**config.mk**
```make
export PLATFORM = ihp-sg13g2
export DESIGN_NAME = rr_arb_mux
export DESIGN_NICKNAME = d
export VERILOG_FILES = /design/src/rtl/rr_arb_mux.sv
export SDC_FILE = /design/constraint.sdc
export NUM_CORES = 1
export LEC_CHECK = 0
export ABC_AREA = 1
export ABC_CLOCK_PERIOD_IN_PS = 3950
export BUFFER_PORTS_ARGS = -buffer_cell sg13g2_buf_2
export CORE_MARGIN = 22
export CORE_UTILIZATION = 56
export CTS_BUF_LIST = sg13g2_buf_16
export CTS_CLUSTER_DIAMETER = 200
export DETAILED_ROUTE_END_ITERATION = 16
export PLACE_DENSITY = 0.88
export SETUP_SLACK_MARGIN = 0.05
export SLEW_MARGIN = 20
export SYNTH_ARGS = -nofsm -noshare
export SYNTH_HDL_FRONTEND = slang
export SYNTH_SLANG_ARGS = --single-unit
```
**constraint.sdc**
```tcl
create_clock -name clk -period 3.95 [get_ports clk]
set_input_delay 0.79 -clock clk [delete_from_list [all_inputs] [get_ports clk]]
set_output_delay 0.79 -clock clk [all_outputs]
set_load 0.01 [all_outputs]
```
**src/rtl/rr_arb_mux.sv**
```systemverilog
// rtl/rr_arb_mux.sv - round-robin N:1 stream arbiter with registered output stage
// Optional burst lock on in_last: RR_ARB_MUX_LOCK_EN
module rr_arb_mux #(
    parameter int WIDTH    = 32,
    parameter int CHANNELS = 4,
    parameter int SEL_W    = $clog2(CHANNELS)
) (
    input  logic                      clk,
    input  logic                      rst_n,
    input  logic [CHANNELS*WIDTH-1:0] in_data,
    input  logic [CHANNELS-1:0]       in_valid,
`ifdef RR_ARB_MUX_LOCK_EN
    input  logic [CHANNELS-1:0]       in_last,
`endif
    output logic [CHANNELS-1:0]       in_ready,
    output logic [WIDTH-1:0]          out_data,
    output logic [SEL_W-1:0]          out_sel,
    output logic                      out_valid,
    input  logic                      out_ready
);

    logic [WIDTH-1:0]    out_data_q, out_data_d;
    logic [SEL_W-1:0]    out_sel_q, out_sel_d;
    logic                out_valid_q, out_valid_d;
    logic [SEL_W-1:0]    ptr_q, ptr_d;
`ifdef RR_ARB_MUX_LOCK_EN
    logic                lock_q, lock_d;
    logic [SEL_W-1:0]    lock_ch_q, lock_ch_d;
`endif

    logic                load;
    logic                accept;
    logic [CHANNELS-1:0] grant;
    logic [SEL_W-1:0]    grant_idx;
    logic [SEL_W-1:0]    idx;
    int                  idx_i;

    // Search from the highest offset down so the channel nearest ptr wins.
    always_comb begin
        grant     = '0;
        grant_idx = '0;
        idx       = '0;
        idx_i     = 0;
        for (int k = CHANNELS - 1; k >= 0; k--) begin
            idx_i = int'(ptr_q) + k;
            if (idx_i >= CHANNELS) idx_i = idx_i - CHANNELS;
            idx = SEL_W'(idx_i);
            if (in_valid[idx]) begin
                grant      = '0;
                grant[idx] = 1'b1;
                grant_idx  = idx;
            end
        end
`ifdef RR_ARB_MUX_LOCK_EN
        if (lock_q) begin
            grant            = '0;
            grant[lock_ch_q] = in_valid[lock_ch_q];
            grant_idx        = lock_ch_q;
        end
`endif
    end

    assign load     = !out_valid_q || out_ready;
    assign accept   = load && (|grant);
    // Gated by rst_n so no producer sees ready while the stage is held in reset.
    assign in_ready = rst_n ? (grant & {CHANNELS{load}}) : '0;

    always_comb begin
        out_data_d  = out_data_q;
        out_sel_d   = out_sel_q;
        out_valid_d = out_valid_q;
        ptr_d       = ptr_q;
`ifdef RR_ARB_MUX_LOCK_EN
        lock_d      = lock_q;
        lock_ch_d   = lock_ch_q;
`endif
        if (accept) begin
            out_data_d  = in_data[grant_idx*WIDTH +: WIDTH];
            out_sel_d   = grant_idx;
            out_valid_d = 1'b1;
            ptr_d       = (grant_idx == SEL_W'(CHANNELS - 1)) ? '0 : grant_idx + 1'b1;
`ifdef RR_ARB_MUX_LOCK_EN
            if (in_last[grant_idx]) begin
                lock_d = 1'b0;
            end else begin
                lock_d    = 1'b1;
                lock_ch_d = grant_idx;
                ptr_d     = ptr_q;
            end
`endif
        end else if (out_ready) begin
            out_valid_d = 1'b0;
        end
    end

    always_ff @(posedge clk or negedge rst_n) begin
        if (!rst_n) begin
            out_data_q  <= '0;
            out_sel_q   <= '0;
            out_valid_q <= 1'b0;
            ptr_q       <= '0;
`ifdef RR_ARB_MUX_LOCK_EN
            lock_q      <= 1'b0;
            lock_ch_q   <= '0;
`endif
        end else begin
            out_data_q  <= out_data_d;
            out_sel_q   <= out_sel_d;
            out_valid_q <= out_valid_d;
            ptr_q       <= ptr_d;
`ifdef RR_ARB_MUX_LOCK_EN
            lock_q      <= lock_d;
            lock_ch_q   <= lock_ch_d;
`endif
        end
    end

    assign out_data  = out_data_q;
    assign out_sel   = out_sel_q;
    assign out_valid = out_valid_q;

endmodule

```
==> run metrics, run 1 <==
reg2reg path depth=18; #FFs+latches synth=37; placed instance count=717; first-pass GRT wire length=27140 um; top-area cell type share of the netlist area=0.2525; Core Footprint=0.01237 mm2; port buffer count=173; skew final=0.001613 ns; Seq/Total Area, Yosys=0.2525; multiplexer share of the synthesized area=0; Hold WC Path Type=flop to flop; Root Buffer=buf_16; reg2reg start=ptr_q[0]$_DFFE_PN0P_; CTS tree=built; PostCTS Resize Cnt=0; TritonRoute pass-1 iters=4; Final period util=0.7203; Vias=4049; final period demand of the worst path=2.845 ns; WHS Path Cells=2; Diodes inserted=0; Layout area overhead=20.60%; XOR/XNOR share of the synthesized area=0.004043; die width=157.2 um; synthesized area=0.007180 mm2; startpoint types=primary input; simple-gate portion of the synthesized area=0.5729; cell row count=29; synth cell count leaders=128 x nand2_2, 104 x nand3_1, 56 x nand2_1; max cap viols=0; # DRC=0; setup TNS=0 ns; clock sink count=37; Max Root-Sink Buffers=2; RSZ-0062 raised after global routing=false; ANT nets after route=0; pins over their fanout limit=0; Tap Count=0; Max-slew headroom=0.8902; I/O Pins=174; number of nets in the layout=863; post-synth top area cell=dfrbpq_1; placer congestion estimate=0.6168; WP data arrival=2.06 ns; drt wl/cell=24.72 um; share of post-route cells with drive strength above 1=0.4966; post-DR vias/cell=5.554; area of the multi-input gates=0.004197 mm2; Mapped Cells=525; endpoints failing setup=0; number of global-route vias before repair=4132; DIE AREA=0.02472 mm2; initial antenna violation count=0; Yosys warning total=1; Post-Syn Nets=660; DRT iter0 DRCs=281; cts hold-fix bufs=0; Worst Hold Endpoint=out_data[9]$_DFFE_PN0P_; hold path startpoint=out_data[9]$_DFFE_PN0P_; Die Y=157.2 um; Post-CTS Setup Inserts=0; post-synthesis compound-gate area fraction=0.007582; Starting Density=0.5806; largest net degree at the start of global routing=9; global route overflow=0; worst slew pin tran=0.2753 ns; Cell variety after synth=24; worst skew pair latency=0.16 ns; clock-pin slew on the worst setup and hold paths=0.02 ns; FF/Latch Area=0.001813 mm2; final hold vios=0; Final HPWL DP=15420 um; Fillers=642; r2r setup slk=1.31 ns; most frequent cell after synthesis=nand2_2; largest cells by area after synthesis=dfrbpq_1 25%, nand2_2 19%, nand3_1 13%; CTS Buf Count=9; critical setup path kind=primary input to primary output; CP Max Fanout=8; gr usage total=0.09783; status=completed; CP Capture Type=primary output; CTS HTree Levels=3; Data required, critical path=3.16 ns; fin cells=729; RR Endpoint=out_data[25]$_DFFE_PN0P_; Mean Syn Cell Area=13.68 um2; ys flop type=dfrbpq_1; Pins Over Slew Limit=0; fmax=351.5 MHz; largest family of logic cells by synthesized area=simple AND/OR/NAND/NOR gates; Routed WL=18020 um
==> metrics by stage <==
stage | worst slack [ns] | instance area, um2 | util | hold WS (ns)
floorplan | 1.435 | 7180 | - | 0.2900
global placement | 1.120 | 8234 | 0.6659 | 0.2749
detailed placement | 0.9582 | 8234 | 0.6659 | 0.2786
CTS | 1.098 | 8658 | 0.7002 | 0.2859
global route | 0.9245 | 8658 | 0.7002 | 0.2945
finish | 1.105 | 8658 | 0.7002 | 0.2819
==> flip-flops by register name (all words and copies together), names as in the netlist <==
signal and flops:
out_valid 1, out_sel 2, ptr_q 2, out_data 32
==> layer usage <==
metal   routed length [um]  vias up  global-route usage
Metal1                   -     2097                   -
Metal2                9516     1812              0.2590
Metal3                7677      140              0.1439
Metal4                 824        0            0.003223
Metal5                   0        -                   0
==> critical path, cell delays in order <==
cell     delay [ns]
buf_2          0.08
nor2_2         0.08
nor2_1         0.06
nand2_2        0.04
nand2_2        0.05
nor2_2         0.14
nand3_1        0.29
nand2_2        0.19
inv_1          0.10
nor3_1         0.11
buf_2          0.12
==> how the worst max path moves through the flow <==
stage	to	cells after the start	start	slack [ns]
2_1_floorplan	in_ready[3]	12	in_valid[2]	1.44
3_3_place_gp	out_data[25]$_DFFE_PN0P_	18	in_valid[2]	1.12
3_5_place_dp	out_data[25]$_DFFE_PN0P_	18	in_valid[2]	0.96
4_1_cts	in_ready[3]	11	in_valid[2]	1.10
5_1_grt	out_data[25]$_DFFE_PN0P_	18	in_valid[2]	0.92
6_report	in_ready[3]	11	in_valid[2]	1.10
==> logic make-up (layout without fill, tap and decap cells) <==
family                    Yosys count  in the layout
and+or+nand+nor                   401            401
buffers and inverters              79            283
DFF                                37             37
AOI/OAI and AO/OA                   6              6
xor gates and xnor gates            2              2
==> area by class of cell <==
| class | count | share of cell area |
|---|---|---|
| sequential | 37 | 0.2093 |
| clock inverter | 3 | 0.001886 |
| timing repair buffer | 231 | 0.2299 |
| clock buffer | 9 | 0.04715 |
| multi-input combinational | 409 | 0.4847 |
| inverter | 40 | 0.02703 |
==> placed cells by master (no fill, tap or decap), types with 8 or more instances in the layout <==
cell and instances:
nand3b_1 32, buf_2 173, buf_16 9, nor2_2 8, nand2_2 128, inv_1 40
nand3_1 104, nand2b_1 27, nand2b_2 38, buf_1 58, dfrbpq_1 37, nand2_1 56
Power of run 1 is left out: the tool's default activity adds up to more than one toggle a clock period on the data nets, which glitch-free logic cannot reach.
==> run 2, diff against run 1 <==
--- a/config.mk
+++ b/config.mk
@@ -5,15 +5,15 @@
 export SDC_FILE = /design/constraint.sdc
 export NUM_CORES = 1
 export LEC_CHECK = 0
-export ABC_AREA = 1
-export ABC_CLOCK_PERIOD_IN_PS = 3950
+export ABC_AREA = 0
+export ABC_CLOCK_PERIOD_IN_PS = 2500
 export BUFFER_PORTS_ARGS = -buffer_cell sg13g2_buf_2
 export CORE_MARGIN = 22
-export CORE_UTILIZATION = 56
+export CORE_UTILIZATION = 45
 export CTS_BUF_LIST = sg13g2_buf_16
 export CTS_CLUSTER_DIAMETER = 200
 export DETAILED_ROUTE_END_ITERATION = 16
-export PLACE_DENSITY = 0.88
+export PLACE_DENSITY = 0.79
 export SETUP_SLACK_MARGIN = 0.05
 export SLEW_MARGIN = 20
 export SYNTH_ARGS = -nofsm -noshare
==> constraint.sdc (replaced) <==
create_clock -name clk -period 2.5 [get_ports clk]
set_input_delay 0.5 -clock clk [delete_from_list [all_inputs] [get_ports clk]]
set_output_delay 0.5 -clock clk [all_outputs]
set_load 0.01 [all_outputs]
==> run 2 against run 1 <==
Final cell count decreased by 17%. Die area about the same. Sequential share of layout area increased by 2.7 points. Worst setup slack got worse by 0.43 ns. Synthesized cell count decreased by 25%. Highest routed layer is now Metal5. Critical path depth decreased by 4. Register-to-register slack got worse by 0.45 ns. Final area decreased by 12%. Utilization decreased by 8.1 points. Global-route usage decreased by 0.17 points.
==> run metrics, run 2 <==
Mean Syn Cell Area=14.58 um2 (+6.6%); r2r setup slk=0.86 ns (-0.45 ns); largest cells by area after synthesis=dfrbpq_1 31%, nand3b_1 14%, o21ai_1 11%; Static Leakage=345.4 nW; worst skew pair latency=0.16 ns (about the same); PostCTS Resize Cnt=0 (unchanged); Diodes inserted=0 (unchanged); DRT iter0 DRCs=231 (-18%); die width=157.3 um (about the same); port buffer count=173 (unchanged); max cap viols=0 (unchanged); I/O Pins=174 (unchanged); status=completed; Mapped Cells=396 (-25%); initial antenna violation count=0 (unchanged); global route overflow=0 (unchanged); #FFs+latches synth=37 (unchanged); Cell variety after synth=25 (+4.2%); Yosys warning total=1 (unchanged); clock sink count=37 (unchanged); share of post-route cells with drive strength above 1=0.3156 (-0.1810); Worst Setup SP=in_valid[0]; Final period util=0.7283; RSZ-0062 raised after global routing=false; largest net degree at the start of global routing=9 (unchanged); Routed WL=17990 um (-0.14%); cell row count=29 (unchanged); Seq/Total Area, Yosys=0.3139 (+0.06139); post-synth top area cell=dfrbpq_1; reg2reg start=ptr_q[1]$_DFFE_PN0P_; placer congestion estimate=0.5915 (-4.1%); CP Max Fanout=6 (-2); Max Root-Sink Buffers=2 (unchanged); clock-pin slew on the worst setup and hold paths=0.02 ns (about the same); # DRC=0 (unchanged); highest-count cells in the layout ignoring fill and taps=179 x buf_2, 68 x buf_1, 67 x o21ai_1; Tap Count=0 (unchanged); cts hold-fix bufs=0 (unchanged); pins over their fanout limit=0 (unchanged); startpoint types=primary input; TritonRoute pass-1 iters=4 (unchanged); synthesized area=0.005775 mm2 (-20%); fmax=549.2 MHz; ys flop type=dfrbpq_1; Starting Density=0.4671 (-0.1136); Hold WC Path Type=flop to flop; Peak VDD IR=0.005132 V; first-pass GRT wire length=26520 um (-2.3%); final hold vios=0 (unchanged); CTS Buf Count=9 (unchanged); final period demand of the worst path=1.821 ns; CP Capture Type=primary output; Layout area overhead=32.55%; setup TNS=0 ns (unchanged); Core Footprint=0.01237 mm2 (unchanged); number of global-route vias before repair=3865 (-6.5%); most common cell after layout, fill and taps aside=buf_2; Data required, critical path=2.00 ns (-1.16 ns); number of nets in the layout=736 (-15%); gr usage total=0.09615 (-0.001683); worst setup path end=in_ready[3]; top-area cell type share of the netlist area=0.3139 (+0.06139); CTS tree=built; critical setup path kind=primary input to primary output; pre-CTS WS=0.5653 ns (-0.3928 ns); endpoints failing setup=0 (unchanged); Power Density=333.1 mW/mm2; ANT nets after route=0 (unchanged); drt wl/cell=29.89 um (+21%); post-DR vias/cell=6.307 (+14%); Die Y=157.3 um (about the same); CTS HTree Levels=3 (unchanged); PnR worst setup slack=0.6793 ns (-0.4257 ns); RR Endpoint=out_data[22]$_DFFE_PN0P_; Vias=3797 (-6.2%); Post-CTS Setup Inserts=0 (unchanged); most frequent cell after synthesis=o21ai_1; Max-slew headroom=0.8430 (-0.04726); Post-Syn Nets=531 (-20%); worst slew pin tran=0.3938 ns (+0.1185 ns); WP data arrival=1.32 ns (-0.74 ns); DIE AREA=0.02474 mm2 (about the same); synth cell count leaders=67 x o21ai_1, 64 x nand3b_1, 37 x a21oi_1, 37 x dfrbpq_1, 34 x and2_1; skew final=0.005574 ns (+0.003961 ns); Core Util, Final=0.6191 (-0.08114); reg2reg path depth=8 (-10); Pins Over Slew Limit=0 (unchanged); Final HPWL DP=15080 um (-2.2%); Root Buffer=buf_16; Largest register FFs=32 (unchanged)
==> run 2: cell count changes in the layout (fill, tap and decap cells not counted), sizes merged, moves of 9 or more <==
cell / previous run / this run
a21oi: 2 / 38
a221oi: 0 / 33
and2: 0 / 34
buf: 240 / 256
inv: 43 / 9
nand2: 184 / 8
nand2b: 65 / 4
nand3: 104 / 2
nand3b: 32 / 64
nor2: 12 / 3
o21ai: 4 / 67
or3: 0 / 32
==> run 2: cell families after synthesis <==
kind of cell / after synthesis / synth area share
flops: 37 / 0.3139
simple gates: 157 / 0.3063
compound gates: 143 / 0.2595
buf+inv: 59 / 0.1203
==> run 2: how the worst min path moves through the flow <==
stage / to / start / slack, ns / cells after the start
2_1_floorplan: out_sel[0]$_DFFE_PN0P_ / out_sel[0]$_DFFE_PN0P_ / 0.30 / 2
3_3_place_gp: out_sel[1]$_DFFE_PN0P_ / out_sel[1]$_DFFE_PN0P_ / 0.30 / 1
3_5_place_dp: out_sel[1]$_DFFE_PN0P_ / out_sel[1]$_DFFE_PN0P_ / 0.30 / 1
4_1_cts: out_sel[1]$_DFFE_PN0P_ / out_sel[1]$_DFFE_PN0P_ / 0.31 / 1
5_1_grt: out_sel[1]$_DFFE_PN0P_ / out_sel[1]$_DFFE_PN0P_ / 0.32 / 1
6_report: out_sel[1]$_DFFE_PN0P_ / out_sel[1]$_DFFE_PN0P_ / 0.31 / 1
==> run 2: through the flow <==
stage          power (mW)  instance area, um2  hold WS [ns]  std cells
2_1_floorplan       1.545                5775        0.3027        396
3_3_place_gp        1.796                7230        0.2995        590
3_5_place_dp        1.818                7230        0.3016        590
4_1_cts             2.558                7655        0.3097        602
5_1_grt             2.660                7655        0.3182        602
6_report            2.550                7655        0.3064        602
==> run 2: power breakdown <==
group | total [mW] | internal (mW) | switching [mW]
Sequential | 1.06 | 1.01 | 0.0566
Clock | 0.731 | 0.526 | 0.205
Combinational | 0.756 | 0.367 | 0.389
Total | 2.55 | 1.90 | 0.651
==> run 2: metal layers <==
| metal | vias to the layer above | track usage | routed length [um] |
|---|---|---|---|
| Metal5 | - | 0 | 4 |
| Metal4 | 2 | 0.001896 | 922 |
| Metal3 | 177 | 0.1473 | 7649 |
| Metal2 | 1717 | 0.2480 | 9416 |
| Metal1 | 1901 | - | - |
==> run 2: critical path, stage by stage <==
cell and delay, ns:
buf_2 0.08, nand2_1 0.06, a21o_1 0.13, and2_1 0.16, nand2_1 0.08, nor4_1 0.18
buf_2 0.13
==> run 2: cell type report <==
type	count	area (um2)
inverters	6	32.66
flip-flops and latches	37	1813
repair buffers	247	2117
fillers	677	4710
clock buffers	9	408.2
multi-input cells	300	3268
clock inverters	3	16.33
(Power assumes the default switching activity.)
